$ cat config.mk
export PLATFORM = asap7
export DESIGN_NAME = run_sequencer_flat
export DESIGN_NICKNAME = d
export VERILOG_FILES = /design/src/rtl/run_sequencer_if.sv /design/src/rtl/run_sequencer.sv /design/src/flat_wrapper.sv
export SDC_FILE = /design/constraint.sdc
export NUM_CORES = 1
export LEC_CHECK = 0
export BUFFER_PORTS_ARGS = -buffer_cell BUFx3_ASAP7_75t_R
export CELL_PAD_IN_SITES_DETAIL_PLACEMENT = 2
export CELL_PAD_IN_SITES_GLOBAL_PLACEMENT = 2
export CORE_AREA = 1 1 11.1 11.3
export CORNER = WC
export CTS_BUF_LIST = BUFx8_ASAP7_75t_R
export DETAILED_ROUTE_END_ITERATION = 12
export DIE_AREA = 0 0 12.1 12.3
export PLACE_DENSITY_LB_ADDON = 0.3
export SLEW_MARGIN = 25
export SYNTH_ARGS = -nofsm -noshare
export SYNTH_HDL_FRONTEND = slang
export SYNTH_SLANG_ARGS = --single-unit
$ cat constraint.sdc
# times in ps, capacitances in fF
create_clock -name clk -period 725 [get_ports clk]
set_clock_uncertainty 15 [all_clocks]
set_input_delay 36.25 -clock clk [delete_from_list [all_inputs] [get_ports clk]]
set_output_delay 36.25 -clock clk [all_outputs]
set_load 2 [all_outputs]
$ cat src/rtl/run_sequencer_if.sv
// Handshake and memory-side bundle between the run sequencer and its harness.
// Latency: none, wiring only.
// Backpressure: carries in_valid/in_ready and out_valid/out_ready pairs unchanged.
interface run_sequencer_if #(
    parameter int AW = 8
);
    // Run control
    logic          go;
    logic          start;
    logic          done;
    logic          busy;
    logic          fin;
    logic          timeout_err;
    logic [9:0]    cycles;

    // Operand stream in
    logic          in_valid;
    logic [7:0]    in_data;
    logic          in_ready;

    // Data-memory side port
    logic          mem_we;
    logic          mem_re;
    logic [AW-1:0] mem_addr;
    logic [7:0]    mem_wdata;
    logic [7:0]    mem_rdata;

    // Result stream out
    logic          out_valid;
    logic [7:0]    out_data;
    logic          out_ready;

    // Sequencer side
    modport master (
        input  go, done, in_valid, in_data, mem_rdata, out_ready,
        output start, busy, fin, timeout_err, cycles, in_ready,
               mem_we, mem_re, mem_addr, mem_wdata, out_valid, out_data
    );

    // Harness side (stimulus, memory, processor)
    modport slave (
        output go, done, in_valid, in_data, mem_rdata, out_ready,
        input  start, busy, fin, timeout_err, cycles, in_ready,
               mem_we, mem_re, mem_addr, mem_wdata, out_valid, out_data
    );
endinterface

$ cat src/rtl/run_sequencer.sv
// Test-run sequencer: loads operands into data memory, launches the core, waits for done, drains results.
// Latency: go->in_ready 1 cycle; last operand->start fall 2 cycles; done->first out_valid 1 cycle.
// Backpressure: LOAD writes only on in_valid&&in_ready; DRAIN holds mem_addr/out_data while out_ready is low.
module run_sequencer #(
    parameter int AW        = 8,
    parameter int LOAD_BASE = 0,
    parameter int LOAD_LEN  = 8,
    parameter int RES_BASE  = 8,
    parameter int RES_LEN   = 4,
    parameter int TIMEOUT   = 1000
) (
    input  logic           clk,
    input  logic           reset,
    run_sequencer_if.master bus
);

    typedef enum logic [2:0] {
        S_IDLE,
        S_LOAD,
        S_LAUNCH,
        S_RUN,
        S_DRAIN,
        S_FINISH
    } state_t;

    // Byte index is wide enough for the address and for any sensible stream length;
    // the address wraps naturally because only the low AW bits feed the adder.
    localparam int IW = (AW > 16) ? AW : 16;

    localparam logic [IW-1:0] LOAD_LAST   = IW'((LOAD_LEN > 0) ? LOAD_LEN - 1 : 0);
    localparam logic [IW-1:0] RES_LAST    = IW'((RES_LEN > 0) ? RES_LEN - 1 : 0);
    localparam logic [AW-1:0] LOAD_BASE_A = AW'(LOAD_BASE);
    localparam logic [AW-1:0] RES_BASE_A  = AW'(RES_BASE);
    localparam logic [9:0]    TIMEOUT_C   = 10'(TIMEOUT);
    localparam logic [9:0]    CYC_MAX     = 10'h3FF;
    // done is ignored until two RUN cycles have completed
    localparam logic [9:0]    BLANK_CYC   = 10'd2;

    state_t        state;
    logic [IW-1:0] idx;
    logic [9:0]    cycles_q;
    logic          start_q;
    logic          in_ready_q;
    logic          mem_re_q;
    logic          out_valid_q;
    logic          busy_q;
    logic          fin_q;
    logic          terr_q;

    logic          load_hs;
    logic          drain_hs;
    logic [9:0]    cycles_inc;
    logic          done_seen;
    logic          timed_out;

    assign load_hs    = in_ready_q && bus.in_valid;
    assign drain_hs   = out_valid_q && bus.out_ready;
    assign cycles_inc = (cycles_q == CYC_MAX) ? cycles_q : cycles_q + 10'd1;
    // cycles_q holds the number of RUN cycles already completed, so this
    // admits done from the third RUN cycle onward
    assign done_seen  = bus.done && (cycles_q >= BLANK_CYC);
    assign timed_out  = cycles_inc >= TIMEOUT_C;

    // Sequencer state, byte index, run counter and all registered output decodes
    always_ff @(posedge clk) begin
        if (reset) begin
            state       <= S_IDLE;
            idx         <= '0;
            cycles_q    <= '0;
            start_q     <= 1'b0;
            in_ready_q  <= 1'b0;
            mem_re_q    <= 1'b0;
            out_valid_q <= 1'b0;
            busy_q      <= 1'b0;
            fin_q       <= 1'b0;
            terr_q      <= 1'b0;
        end else begin
            fin_q <= 1'b0;
            case (state)
                S_IDLE: begin
                    if (bus.go) begin
                        terr_q   <= 1'b0;
                        cycles_q <= '0;
                        idx      <= '0;
                        busy_q   <= 1'b1;
                        start_q  <= 1'b1;
                        if (LOAD_LEN == 0) begin
                            state <= S_LAUNCH;
                        end else begin
                            state      <= S_LOAD;
                            in_ready_q <= 1'b1;
                        end
                    end
                end

                S_LOAD: begin
                    if (load_hs) begin
                        idx <= idx + 1'b1;
                        if (idx == LOAD_LAST) begin
                            state      <= S_LAUNCH;
                            in_ready_q <= 1'b0;
                        end
                    end
                end

                // Single cycle with start still high; the core sees start fall on entry to RUN
                S_LAUNCH: begin
                    state   <= S_RUN;
                    start_q <= 1'b0;
                end

                S_RUN: begin
                    cycles_q <= cycles_inc;
                    // done takes priority over a timeout landing on the same cycle
                    if (done_seen) begin
                        idx <= '0;
                        if (RES_LEN == 0) begin
                            state <= S_FINISH;
                            fin_q <= 1'b1;
                        end else begin
                            state       <= S_DRAIN;
                            mem_re_q    <= 1'b1;
                            out_valid_q <= 1'b1;
                        end
                    end else if (timed_out) begin
                        terr_q <= 1'b1;
                        state  <= S_FINISH;
                        fin_q  <= 1'b1;
                    end
                end

                S_DRAIN: begin
                    if (drain_hs) begin
                        idx <= idx + 1'b1;
                        if (idx == RES_LAST) begin
                            state       <= S_FINISH;
                            mem_re_q    <= 1'b0;
                            out_valid_q <= 1'b0;
                            fin_q       <= 1'b1;
                        end
                    end
                end

                S_FINISH: begin
                    state  <= S_IDLE;
                    busy_q <= 1'b0;
                end

                default: begin
                    state       <= S_IDLE;
                    idx         <= '0;
                    start_q     <= 1'b0;
                    in_ready_q  <= 1'b0;
                    mem_re_q    <= 1'b0;
                    out_valid_q <= 1'b0;
                    busy_q      <= 1'b0;
                end
            endcase
        end
    end

    // Registered decodes straight to the ports
    assign bus.start       = start_q;
    assign bus.in_ready    = in_ready_q;
    assign bus.mem_re      = mem_re_q;
    assign bus.out_valid   = out_valid_q;
    assign bus.busy        = busy_q;
    assign bus.fin         = fin_q;
    assign bus.timeout_err = terr_q;
    assign bus.cycles      = cycles_q;

    // Write strobe and data follow the operand handshake in the same cycle
    assign bus.mem_we    = load_hs;
    assign bus.mem_wdata = load_hs ? bus.in_data : 8'h00;

    // Address is a pure function of state and index, so it stays put under out_ready stalls
    assign bus.mem_addr = (state == S_LOAD)  ? (LOAD_BASE_A + idx[AW-1:0]) :
                          (state == S_DRAIN) ? (RES_BASE_A + idx[AW-1:0])  : '0;

    // Memory read data passes straight through while a result is offered
    assign bus.out_data = out_valid_q ? bus.mem_rdata : 8'h00;

endmodule

$ cat src/flat_wrapper.sv
// flat-port wrapper written by rule: the top's interface ports become plain ports
module run_sequencer_flat 
#(
    parameter int AW        = 8,
    parameter int LOAD_BASE = 0,
    parameter int LOAD_LEN  = 8,
    parameter int RES_BASE  = 8,
    parameter int RES_LEN   = 4,
    parameter int TIMEOUT   = 1000
)
  (clk, reset, bus_go, bus_done, bus_in_valid, bus_in_data, bus_mem_rdata, bus_out_ready, bus_start, bus_busy, bus_fin, bus_timeout_err, bus_cycles, bus_in_ready, bus_mem_we, bus_mem_re, bus_mem_addr, bus_mem_wdata, bus_out_valid, bus_out_data);
  run_sequencer_if #(.AW(AW)) bus_i ();
  input  logic clk;
  input  logic reset;
  input wire logic [$bits(bus_i.go)-1:0] bus_go;
  input wire logic [$bits(bus_i.done)-1:0] bus_done;
  input wire logic [$bits(bus_i.in_valid)-1:0] bus_in_valid;
  input wire logic [$bits(bus_i.in_data)-1:0] bus_in_data;
  input wire logic [$bits(bus_i.mem_rdata)-1:0] bus_mem_rdata;
  input wire logic [$bits(bus_i.out_ready)-1:0] bus_out_ready;
  output wire logic [$bits(bus_i.start)-1:0] bus_start;
  output wire logic [$bits(bus_i.busy)-1:0] bus_busy;
  output wire logic [$bits(bus_i.fin)-1:0] bus_fin;
  output wire logic [$bits(bus_i.timeout_err)-1:0] bus_timeout_err;
  output wire logic [$bits(bus_i.cycles)-1:0] bus_cycles;
  output wire logic [$bits(bus_i.in_ready)-1:0] bus_in_ready;
  output wire logic [$bits(bus_i.mem_we)-1:0] bus_mem_we;
  output wire logic [$bits(bus_i.mem_re)-1:0] bus_mem_re;
  output wire logic [$bits(bus_i.mem_addr)-1:0] bus_mem_addr;
  output wire logic [$bits(bus_i.mem_wdata)-1:0] bus_mem_wdata;
  output wire logic [$bits(bus_i.out_valid)-1:0] bus_out_valid;
  output wire logic [$bits(bus_i.out_data)-1:0] bus_out_data;
  assign bus_i.go = bus_go;
  assign bus_i.done = bus_done;
  assign bus_i.in_valid = bus_in_valid;
  assign bus_i.in_data = bus_in_data;
  assign bus_i.mem_rdata = bus_mem_rdata;
  assign bus_i.out_ready = bus_out_ready;
  assign bus_start = bus_i.start;
  assign bus_busy = bus_i.busy;
  assign bus_fin = bus_i.fin;
  assign bus_timeout_err = bus_i.timeout_err;
  assign bus_cycles = bus_i.cycles;
  assign bus_in_ready = bus_i.in_ready;
  assign bus_mem_we = bus_i.mem_we;
  assign bus_mem_re = bus_i.mem_re;
  assign bus_mem_addr = bus_i.mem_addr;
  assign bus_mem_wdata = bus_i.mem_wdata;
  assign bus_out_valid = bus_i.out_valid;
  assign bus_out_data = bus_i.out_data;
  run_sequencer #(.AW(AW), .LOAD_BASE(LOAD_BASE), .LOAD_LEN(LOAD_LEN), .RES_BASE(RES_BASE), .RES_LEN(RES_LEN), .TIMEOUT(TIMEOUT)) u_core (.clk(clk), .reset(reset), .bus(bus_i));
endmodule
==> results summary, run 1 <==
The fraction of the yosys area taken by sequential cells came out at 0.300. The cell count of the worst hold path is 3. The placed standard-cell area came out at 39.4 sq um. The deepest level of the CTS H-tree came out at 2. The total design power is 173 uW. In the final layout, the share of cells above drive strength 1 is 0.414.

The total number of vias came out at 2699. For this run, the number of Yosys warnings is 1. The startpoint of the worst hold path is reset. The worst pin sits at a relative slew slack of 0.489. The count of buffering cells on the critical path with inverters included came out at 0. The cell area after layout is 40.6 sq um. The cell sitting at the root of the clock tree is a BUFx8_ASAP7_75t_R. Walking the worst path, the cells encountered are OR4x2 > OR4x1 > OR2x2 > OR5x1 > XOR2x2 > AND2x2. In this run the worst path has a maximum fanout of 9. The netlist area before placement came out at 34.0 sq um. Among all flip-flop cells after synthesis, the most frequent one is DFFHQNx1_ASAP7_75t_R. The number of diodes added for antenna fixing came out at 0. The final net count is 359. The first-pass GRT wire length is 1.32 mm. The average instance in the mapped netlist occupies 0.117 sq um. The post-route setup TNS is 0 ps. The initial core utilization is 0.339. The data required time at the worst endpoint came out at 763 ps. The M3 wire length is 353 um. From synthesis to final layout, the design area changed by 19.4%. The worst hold path terminates at u_core.bus.cycles[2]. The number of maximum-capacitance violations is 0. The final period demand of the worst path came out at 599 ps.

After detailed routing, the M4 layer carries 61 um of wire. Dividing the detail-routed wire length by the instance count gives 1.98 um. Counting flops with an async set or reset pin after synthesis yields a share of 0. The number of global-route vias before repair is 2670. After synthesis, the most frequently instantiated cells are 35 x DFFHQNx1_ASAP7_75t_R, 29 x INVx1_ASAP7_75t_R, 22 x BUFx2_ASAP7_75t_R, 20 x OAI21x1_ASAP7_75t_R. Setup violations remaining at the end of the flow were counted as 0. The peak ir drop on the vdd network is 1.19 mV. The clock edge transition at the registers on the reported setup and hold paths is 26 ps. STA classifies the critical path startpoint as a flip-flop. The filler cell count in the final layout is 655. The total wirelength of the detailed-routed design is 816 um. The die covers 149 sq um.

Once layout is complete, the utilization of the core stands at 0.404. The number of slew-limit violations in the final report is 0. Across all register-to-register paths, the minimum setup slack is 126 ps.

CTS saw 35 sinks. In this run, the number of DRC markers left after iteration 0 of detailed routing was 30. The area share of the largest cell type after synthesis came out at 0.300. At the later pin of the worst-skew pair, clock insertion delay measures 69 ps.

The path depth of the worst reg2reg path came out at 6. The critical-path cell with the highest stage delay is DFFHQNx1_ASAP7_75t_R. The count of antenna-violating nets left after detailed routing is 0. The count of pins on the block boundary came out at 64. The pin count of the biggest net entering global routing is 15. The maximum number of buffers from clock root to sink is 2.

The cell row count came out at 37. The largest single stage delay on the critical path is 122 ps. The CTS buffer count is 5. The remaining global-route overflow came out at 0. The first detailed-routing pass took 2 iterations. The number of buffers inserted by port buffering came out at 63. The placed wire-length estimate came out at 635 um. The slew of the pin with the lowest slew margin is 163 ps. The reported leakage power is 0.623 uW.

The area used by multi-input combinational logic is 20.0 sq um. By area the synthesized netlist is led by DFFHQNx1_ASAP7_75t_R 30%, OAI21x1_ASAP7_75t_R 6.9%, OA21x2_ASAP7_75t_R 5.1%, AND2x2_ASAP7_75t_R 4.9%, AND3x1_ASAP7_75t_R 4.9%. The global-route usage over all layers is 0.0680. The run finished with clean final reports.

The total DRC errors in the routed layout came out at 0. Counting every instance in the synthesized netlist gives 291. The cell with the most instances after synthesis is DFFHQNx1_ASAP7_75t_R.

Setup repair after global routing left no endpoint under its margin. In this run the critical register-to-register path is launched from u_core.idx[4]. The biggest area contributor in the post-synthesis netlist is DFFHQNx1_ASAP7_75t_R. The M2 wire length is 386 um.

The core region area came out at 100 sq um. The net count of the mapped netlist came out at 313. The power density of the placed cells came out at 4270 mW/mm^2. The top achievable clock speed came out at 1670 MHz. TritonCTS built the clock tree. The hold violation count in the final report came out at 0. The post-detailed-route via-to-cell ratio is 6.55. The data arrival at the endpoint of the critical path is 637 ps.

The worst hold-check slack is 13.9 ps. The die boundary width came out at 12.1 um. The type of the worst setup path is flip-flop to flip-flop. Synthesis instantiated 31 different standard cells from the library. The sequential cell area is 10.2 sq um. The tightest min-delay check is of the input port to flip-flop type. Measured along the y axis, the die boundary spans 12.3 um. The final weighted congestion of routability-driven global placement came out at 0.527.

The post-CTS setup buffer count is 0. STA classifies the critical path endpoint as a flip-flop. The number of synthesized register bits came out at 35. The kind of cell with the highest combined delay along the critical path is simple AND/OR/NAND/NOR gates.

The post-route fraction of the period consumed by the critical path came out at 0.826. The endpoint of the worst-slack reg-to-reg timing path is u_core.idx[11].
## how the worst max path moves through the flow
stage / start / end / slack [ps] / depth (start not counted)
floorplan: u_core.idx[5] / u_core.idx[12] / 172 / 8
global placement: u_core.idx[4] / u_core.idx[11] / 127 / 6
detailed placement: u_core.idx[4] / u_core.idx[11] / 122 / 6
CTS: u_core.idx[4] / u_core.idx[11] / 127 / 6
global route: u_core.idx[4] / u_core.idx[11] / 114 / 6
finish: u_core.idx[4] / u_core.idx[11] / 126 / 6
## per-layer routing
layer | track usage | part of all wire
M7 | 0 | 0
M6 | 0 | 0
M5 | 0.0154 | 0.017
M4 | 0.0218 | 0.075
M3 | 0.125 | 0.43
M2 | 0.169 | 0.47
## what timing repair did
| item | CTS | global route |
|---|---|---|
| hold endpoints to repair | 9 | 0 |
| resized for setup | 0 | 0 |
| hold buffers | 1 | 0 |
## power by group
part / internal [uW] / switching (uW)
logic: 36.0 / 41.2
clock network: 19.8 / 17.5
registers: 52.7 / 5.30
total: 109 / 64.0
## logic make-up (layout without fill, tap and decap cells)
group,Yosys count,after routing,synth area share
compound gates,77,77,0.251
buf+inv,57,104,0.110
xor+xnor,5,5,0.0236
flops,35,35,0.300
simple gates,117,117,0.315
## cell usage in the layout, fill, tap and decap left out, types with 2 or more instances in the layout
master                instances
BUFx3_ASAP7_75t_R            63
NAND2x1_ASAP7_75t_R          14
OAI21x1_ASAP7_75t_R          20
AOI21x1_ASAP7_75t_R           4
AND4x1_ASAP7_75t_R            8
XNOR2x2_ASAP7_75t_R           2
OR3x1_ASAP7_75t_R            17
OR4x1_ASAP7_75t_R             6
OR2x2_ASAP7_75t_R             8
AND3x1_ASAP7_75t_R           19
BUFx8_ASAP7_75t_R             5
OA211x2_ASAP7_75t_R          11
OR4x2_ASAP7_75t_R             2
AO22x1_ASAP7_75t_R            2
AO32x1_ASAP7_75t_R            4
OR5x1_ASAP7_75t_R             3
BUFx2_ASAP7_75t_R             4
NOR2x1_ASAP7_75t_R           17
OA21x2_ASAP7_75t_R           17
AND2x2_ASAP7_75t_R           19
DFFHQNx1_ASAP7_75t_R         35
XOR2x2_ASAP7_75t_R            3
AO21x1_ASAP7_75t_R           15
INVx1_ASAP7_75t_R            29
## stage by stage
step | cells | setup WS [ps]
finish | 412 | 126
global route | 412 | 114
CTS | 412 | 127
detailed placement | 403 | 122
global placement | 403 | 127
floorplan | 291 | 172
## registers in the layout, indices dropped and copies added, names as in the netlist
| signal | count |
|---|---|
| u_core.bus.timeout_err | 1 |
| u_core.idx | 16 |
| u_core.bus.cycles | 10 |
| u_core.state | 3 |
| u_core.bus.busy | 1 |
| u_core.bus.start | 1 |
| u_core.bus.in_ready | 1 |
| u_core.bus.fin | 1 |
| u_core.bus.mem_re | 1 |
## cell type report
cell class,count,area share
clock inverter,3,0.00575
sequential,35,0.252
multi-input combinational,199,0.494
tap,74,0.0532
clock buffer,5,0.0216
inverter,29,0.0313
timing repair buffer,67,0.143
## worst min-delay path, delay by kind of cell
kind | cells | cell delay, ps
buf+inv | 2 | 62
compound gates | 1 | 20
Note: power is estimated with default switching activity, not from simulation.
==> run 2, diff against run 1 <==
ABC_AREA = 1   (was unset)
CORE_AREA = 1 1 12.1 12.3   (was 1 1 11.1 11.3)
DIE_AREA = 0 0 13.1 13.3   (was 0 0 12.1 12.3)
clock period = 555 ps   (was 725 ps; I/O delays follow)
==> run 2 against run 1 <==
Against the previous run:
- sequential power grew 25%
- clock power grew 33%
- area after synthesis grew 23%
- die area grew 17%
- via count grew 21%
- register-to-register slack lost 79 ps
- first-iteration DRC count grew 67%
- final area grew 23%
- worst setup slack lost 79 ps
- clock-buffer cell count grew 1
- largest power group unchanged
==> results summary, run 2 <==
The flow ran to the end, and the final reports show no timing, DRC or antenna violations. The kind of start point of the critical path is a flip-flop. The final routed wire length divided by cell count is 2.00 um (+1.2%).

The count of yosys warnings during synthesis came out at 1 (unchanged). The count of antenna-violating nets left after detailed routing is 0 (unchanged). The final period demand of the worst path came out at 508 ps (-90.8 ps).

Setup repair after global routing left no endpoint under its margin. The type of the worst setup path is flip-flop to flip-flop. The post-route fraction of the period consumed by the critical path is 0.916 (+0.0896). The clock power share came out at 0.210 (-0.005). The number of slew-limit violations in the final report was 0 (unchanged). The post-route worst setup slack is 46.7 ps (-79.2 ps). The reported leakage power is 0.723 uW (+16%).

The number of maximum-capacitance violations came out at 0 (unchanged). The post-placement setup slack was 48.7 ps (-73.6 ps). The path depth of the worst reg2reg path is 9 (+3). The worst hold path belongs to the class input port to flip-flop. The area growth from synthesis to layout came out at 19.2%. The cts-stage hold buffer count is 0 (-1). The number of endpoints failing setup at the final stage came out at 0 (unchanged).

The CTS buffer count came out at 5 (unchanged). The cell count after synthesis came out at 376 (+29%). The share of total power in combinational logic came out at 0.481 (+0.032). The stage delay of the slowest cell on the critical path came out at 120 ps (-2 ps). The number of global-route vias before repair is 3409 (+28%). The category of cells accounting for the largest share of critical-path delay is simple AND/OR/NAND/NOR gates. The number of buffers inserted by port buffering is 63 (unchanged).

Traced cell by cell, the critical path runs through INVx2 > AND3x4 > OA21x2 > NOR3x2 > NAND2x2 > NOR2x2 > BUFx3 > AO21x1 > AOI21x1. Yosys instantiated no cell more often than INVx1_ASAP7_75t_R. The count of buffering cells on the critical path with inverters included came out at 2 (+2). The worst-path maximum fanout came out at 10 (+1). The area share of the largest cell type after synthesis is 0.243 (-0.0570). The cell count of the worst hold path is 4 (+1).

The hold violation count in the final report is 0 (unchanged). The number of stages on the worst setup path is 9 (+3). The total wirelength of the detailed-routed design is 1.04 mm (+27%). The power density of the placed cells is 4720 mW/mm^2 (+11%).

The library cells used most frequently in the layout, excluding fill and tap cells, are 64 x BUFx3_ASAP7_75t_R, 55 x INVx1_ASAP7_75t_R, 37 x NOR2x1_ASAP7_75t_R, 37 x NAND2x1_ASAP7_75t_R, 36 x AOI21x1_ASAP7_75t_R. The count of cells resized by post-cts repair is 0 (unchanged). For this run, the leading register cell type out of synthesis is DFFHQNx1_ASAP7_75t_R. By area the synthesized netlist is led by DFFHQNx1_ASAP7_75t_R 24%, AOI21x1_ASAP7_75t_R 10%, NAND2x1_ASAP7_75t_R 7.7%, NOR2x1_ASAP7_75t_R 7.7%, AND2x2_ASAP7_75t_R 6.3%. The worst hold-check slack came out at 10.1 ps (-3.89 ps). The post-synthesis cell type with the largest combined area is DFFHQNx1_ASAP7_75t_R. The register share of total power is 0.309 (-0.027). The clock edge transition at the registers on the reported setup and hold paths came to 22 ps (-4 ps). The total die area came out at 174 sq um (+17%). The netlist area before placement was 41.9 sq um (+23%). The placed wire-length estimate was 849 um (+34%). The global-route usage over all layers is 0.0741 (+0.00609). The average footprint of a synthesized cell is 0.111 sq um (-4.5%). The internal power of the cells is 134 uW (+24%). The deepest level of the CTS H-tree is 2 (unchanged).

The number of synthesized register bits is 35 (unchanged). The post-route setup TNS is 0 ps (unchanged). The vertical die dimension came to 13.3 um (+8.1%). The endpoint kind of the worst setup timing path is a flip-flop. The headroom to the max-slew limit was 0.472 (-0.0178). The total number of vias is 3270 (+21%).

The pin count of the biggest net entering global routing is 23 (+8). The post-detailed-route via-to-cell ratio is 6.30 (-3.8%). The fraction of the yosys area taken by sequential cells came out at 0.243 (-0.0570). The die boundary width came out at 13.1 um (+8.3%). The fraction of layout instances using a drive strength above 1 came to 0.320 (-0.0938).

The net count of the mapped netlist came out at 398 (+27%). The count of pins on the block boundary is 64 (unchanged). By count the netlist is led by 55 x INVx1_ASAP7_75t_R, 37 x NAND2x1_ASAP7_75t_R, 37 x NOR2x1_ASAP7_75t_R, 36 x AOI21x1_ASAP7_75t_R, 35 x DFFHQNx1_ASAP7_75t_R. The switching portion of total power is 0.428 (+0.0581). The iteration count of the initial detailed-routing pass came out at 3 (+1). The largest register by flop count is u_core.idx.

The flip-flop count of the largest register after layout came to 16 (unchanged). The maximum number of buffers from clock root to sink came out at 2 (unchanged). The number of distinct library cell variants in the gate-level netlist after synthesis came out at 30 (-3.2%). The fraction of the core area covered by cells at the end of the flow is 0.408 (+0.00337). In this run the clock root is driven by a BUFx8_ASAP7_75t_R.

On the critical path, the stage with the largest delay is an instance of DFFHQNx1_ASAP7_75t_R. The number of diodes added for antenna fixing was 0 (unchanged). The slew of the pin with the lowest slew margin is 169 ps (+5.70 ps). The top achievable clock speed is 1970 MHz (+18%). The peak ir drop on the vdd network came out at 2.64 mV (+120%).

The latest clock arrival within the worst-skew pair came to 67 ps (-2 ps). The total DRC errors in the routed layout is 0 (unchanged). The final weighted congestion of routability-driven global placement came to 0.518 (-1.6%). The most common library cell in the layout ignoring fill and taps is BUFx3_ASAP7_75t_R. The cell row count is 41 (+11%). The data arrival at the endpoint of the critical path is 539 ps (-98 ps).

The post-CTS setup buffer count came to 0 (unchanged). The data required time at the worst endpoint came out at 586 ps (-177 ps). The violation count after the first detailed-route iteration is 50 (+67%). The clock tree from TritonCTS is built. The core region area is 123 sq um (+22%). The switching power total came to 101 uW (+58%). The fraction of registers with async set/reset came to 0 (unchanged). The count of clock tree sinks is 35 (unchanged). The first-pass GRT wire length is 1.64 mm (+24%). The initial core utilization is 0.342 (+0.00350). The remaining global-route overflow was 0 (unchanged). The final net count is 459 (+28%).
## run 2: power groups by stage
| stage | clock, uW | sequential [uW] | combinational (uW) |
|---|---|---|---|
| floorplan | 0 | 74.0 | 102 |
| global placement | 0 | 74.7 | 113 |
| detailed placement | 0 | 74.9 | 115 |
| CTS | 50.3 | 72.9 | 115 |
| global route | 52.2 | 73.3 | 120 |
| finish | 49.6 | 72.9 | 113 |
## run 2: stage by stage
step	cells	power [uW]	area (sq um)
final	519	236	50.0
after detailed placement	512	189	48.8
after global placement	512	188	48.8
after CTS	519	238	50.0
after global routing	519	245	50.0
after floorplan	376	176	41.9
## run 2: worst reg2reg max path, stage by stage (launching register included)
cell and delay (ps):
DFFHQNx1_ASAP7_75t_R 120, INVx2_ASAP7_75t_R 38, AND3x4_ASAP7_75t_R 58, OA21x2_ASAP7_75t_R 49, NOR3x2_ASAP7_75t_R 27, NAND2x2_ASAP7_75t_R 33
NOR2x2_ASAP7_75t_R 29, BUFx3_ASAP7_75t_R 52, AO21x1_ASAP7_75t_R 44, AOI21x1_ASAP7_75t_R 20
## run 2: worst paths after layout
check | startpoint | endpoint | slack (ps)
max | u_core.state[2] | u_core.idx[0] | 47
min reg2reg | u_core.bus.start | u_core.bus.start | 84
max reg2reg | u_core.state[2] | u_core.idx[0] | 47
min | bus_out_ready | u_core.bus.fin | 10
## run 2: area by class of cell
cell class / instances / area [sq um]
Sequential cell: 35 / 10.2
Tap cell: 82 / 2.39
Inverter: 60 / 2.73
Fill cell: 833 / 72.6
Clock buffer: 6 / 1.05
Timing Repair Buffer: 71 / 6.11
Multi-Input combinational cell: 264 / 27.4
Clock inverter: 1 / 0.0583
## run 2: cells by family (layout without fill, tap and decap cells)
logic type             Yosys count  count (layout)  share of synthesized area
AND/OR/NAND/NOR                167             167                      0.398
AO/OA/AOI/OAI                   89              89                      0.225
buffers and inverters           77             138                      0.103
flip-flops                      35              35                      0.243
XOR/XNOR                         8               8                     0.0306
## run 2: layer usage
metal | global-route usage | share of wire | wire length, um
M7 | 0 | 0 | 0
M6 | 0 | 0 | 0
M5 | 0.0231 | 0.051 | 53
M4 | 0.0166 | 0.038 | 40
M3 | 0.174 | 0.55 | 569
M2 | 0.141 | 0.36 | 377
==> run 3, diff against run 2 <==
CORE_AREA = 1 1 12.6 12.8   (was 1 1 12.1 12.3)
DIE_AREA = 0 0 13.6 13.8   (was 0 0 13.1 13.3)
clock period = 460 ps   (was 555 ps; I/O delays follow)
==> run 3 against run 2 <==
Against the previous run:
- clock-buffer cell count fell by 1
- sequential share of layout area fell by 2.2 points
- via count rose by 7.6%
- die area rose by 7.7%
- fmax rose by 13%
- critical path type unchanged
- sequential power rose by 18%
- first-iteration DRC count fell by 46%
- worst hold slack got worse by 1.5 ps
- wire length rose by 8.7%
- register-to-register slack got worse by 38 ps
- cell count rose by 14%
==> results summary, run 3 (synthesis gave the netlist of run 2 again) <==
The run finished with clean final reports. The number of buffers inserted by port buffering came out at 63 (unchanged). The top cell types in the final layout, fill and taps aside, are 69 x BUFx3_ASAP7_75t_R, 66 x BUFx2_ASAP7_75t_R, 54 x INVx1_ASAP7_75t_R. The iteration count of the initial detailed-routing pass was 2 (-1). The peak ir drop on the vdd network is 3.04 mV (+15%). The reported leakage power came to 0.844 uW (+17%). The slew of the pin with the lowest slew margin came out at 209 ps (+40.3 ps). The detailed-routed wire length on M4 is 36 um (-10%). The fraction of layout instances using a drive strength above 1 came out at 0.426 (+0.106). The initial core utilization was 0.312 (-0.0296).

The first-pass GRT wire length is 1.77 mm (+7.7%). The top achievable clock speed came out at 2210 MHz (+13%). The number of diodes added for antenna fixing is 0 (unchanged). The vertical die dimension is 13.8 um (+3.8%). The global-route usage over all layers is 0.0740 (-0.000112). On the critical path the largest part of the delay comes from simple AND/OR/NAND/NOR gates. Traced cell by cell, the critical path runs through AND2x2 > AND3x1 > NOR3x2 > NAND2x2 > NOR2x2 > BUFx12f > AO21x1 > AOI21x1. Leaving out fill and tap cells, the most frequent cell in the layout is BUFx3_ASAP7_75t_R. The remaining global-route overflow is 0 (unchanged). The number of endpoints failing setup at the final stage came to 0 (unchanged).

The fraction of the core area covered by cells at the end of the flow is 0.416 (+0.00849). On the critical path, the stage with the largest delay is an instance of DFFHQNx1_ASAP7_75t_R. The post-detailed-route via-to-cell ratio came to 5.93 (-5.8%). The data required time at the worst endpoint came out at 493 ps (-92 ps). The placed instance count came out at 557 (+8.8%). Setup repair after global routing could not meet its margin everywhere. The count of buffering cells on the critical path with inverters included came out at 1 (-1).

The post-route worst setup slack came to 8.52 ps (-38.2 ps). STA classifies the critical path endpoint as a flip-flop. The total wirelength of the detailed-routed design is 1.13 mm (+8.7%). The headroom to the max-slew limit came out at 0.346 (-0.126). The non-filler instance count after layout is 593 (+14%).

The type of the worst setup path is flip-flop to flip-flop. The cell row count was 43 (+4.9%). The M2 wire length came out at 435 um (+15%). The deepest level of the CTS H-tree was 2 (unchanged). The final net count is 528 (+15%). The M3 wire length came out at 600 um (+5.4%). The final period demand of the worst path was 451 ps (-56.8 ps). The number of slew-limit violations in the final report came to 0 (unchanged). STA classifies the critical path startpoint as a flip-flop. The total number of vias came out at 3519 (+7.6%).

The count of antenna-violating nets left after detailed routing is 0 (unchanged). The clock tree from TritonCTS is built. The clock edge transition at the registers on the reported setup and hold paths was 22 ps (about the same). The final weighted congestion of routability-driven global placement came to 0.530 (+2.4%). The worst-path maximum fanout is 15 (+5).

The count of clock tree sinks is 35 (unchanged). The number of global-route vias before repair came out at 3601 (+5.6%). The stage delay of the slowest cell on the critical path is 110 ps (-10 ps). The placed wire-length estimate is 910 um (+7.2%). The post-placement setup slack came out at -0.580 ps (-49.3 ps). The core region area came to 134 sq um (+9.5%). The maximum number of buffers from clock root to sink came out at 2 (unchanged). The hold violation count in the final report is 0 (unchanged). The latest clock arrival within the worst-skew pair was 68 ps (about the same). Ranked by flip-flop count, first place goes to u_core.idx. The die boundary width came out at 13.6 um (+3.8%). The total DRC errors in the routed layout came out at 0 (unchanged). The pin count of the biggest net entering global routing is 22 (-4.3%). The CTS buffer count is 5 (unchanged).

The power density of the placed cells came to 6140 mW/mm^2 (+30%). The cts-stage hold buffer count came out at 0 (unchanged). The count of pins on the block boundary was 64 (unchanged). The data arrival at the endpoint of the critical path came out at 485 ps (-54 ps). The root buffer selected by CTS is BUFx8_ASAP7_75t_R.

The post-route fraction of the period consumed by the critical path came out at 0.981 (+0.0656). The min-delay analysis places its worst path in the category input port to flip-flop. The placed standard-cell area is 52.2 sq um (+6.9%).

The cell area after layout was 55.8 sq um (+12%). The total die area came to 188 sq um (+7.7%). The violation count after the first detailed-route iteration was 27 (-46%). The area growth from synthesis to layout is 33.2%. The flip-flop count of the largest register after layout is 16 (unchanged). The number of maximum-capacitance violations came out at 0 (unchanged). The final routed wire length divided by cell count is 1.91 um (-4.9%).
-- run 3: cell types whose count changed in the layout (fill, tap and decap cells not counted), sizes merged --
cell,change
INV,+3
BUF,+67
-- run 3: worst paths after layout --
kind | from | to | slack, ps | depth (start not counted)
worst max-delay path | u_core.state[2] | u_core.idx[0] | 9 | 8
worst max register to register | u_core.state[2] | u_core.idx[0] | 9 | 8
worst min register to register | u_core.bus.busy | u_core.bus.busy | 83 | 2
worst min-delay path | bus_out_ready | u_core.bus.fin | 9 | 4
-- run 3: final cells by class --
class | count | area [sq um]
Timing Repair inverter | 1 | 0.0729
Fill cell | 937 | 78.3
Clock inverter | 3 | 0.146
Sequential cell | 35 | 10.2
Timing Repair Buffer | 139 | 11.5
Multi-Input combinational cell | 264 | 27.7
Clock buffer | 5 | 0.875
Inverter | 60 | 2.77
Tap cell | 86 | 2.51
-- run 3: through the flow --
stage | power (uW) | TNS (ps) | hold WS (ps)
after floorplan | 213 | -340 | 42.9
after global placement | 253 | 0 | 80.6
after detailed placement | 256 | -0.580 | 81.4
after CTS | 314 | 0 | 5.72
after global routing | 358 | -94.9 | 8.97
final | 343 | 0 | 8.55
-- run 3: where the power goes --
group | total [uW] | internal [uW] | leakage (uW) | switching [uW]
combinational | 200 | 91.0 | 0.737 | 109
sequential | 85.9 | 80.6 | 0.0891 | 5.24
clock | 56.4 | 30.0 | 0.0179 | 26.4
total | 343 | 202 | 0.844 | 140
-- run 3: timing repair --
action,in CTS,in global routing
setup endpoints to repair,9,18
setup buffers,5,22
resized for setup,2,10
cloned,0,1
pin swaps,1,11
-- run 3: worst reg2reg max path, stage by stage (launching register included) --
cell and delay [ps]:
DFFHQNx1_ASAP7_75t_R 110, AND2x2_ASAP7_75t_R 49, AND3x1_ASAP7_75t_R 57, NOR3x2_ASAP7_75t_R 34
NAND2x2_ASAP7_75t_R 28, NOR2x2_ASAP7_75t_R 35, BUFx12f_ASAP7_75t_R 45, AO21x1_ASAP7_75t_R 40
AOI21x1_ASAP7_75t_R 19
-- run 3: routing by layer --
| metal | up-vias | GRT usage | part of all wire |
|---|---|---|---|
| M7 | - | 0 | 0 |
| M6 | 0 | 0 | 0 |
| M5 | 0 | 0.0270 | 0.050 |
| M4 | 63 | 0.0175 | 0.032 |
| M3 | 105 | 0.162 | 0.53 |
| M2 | 1881 | 0.152 | 0.38 |
| M1 | 1470 | - | - |
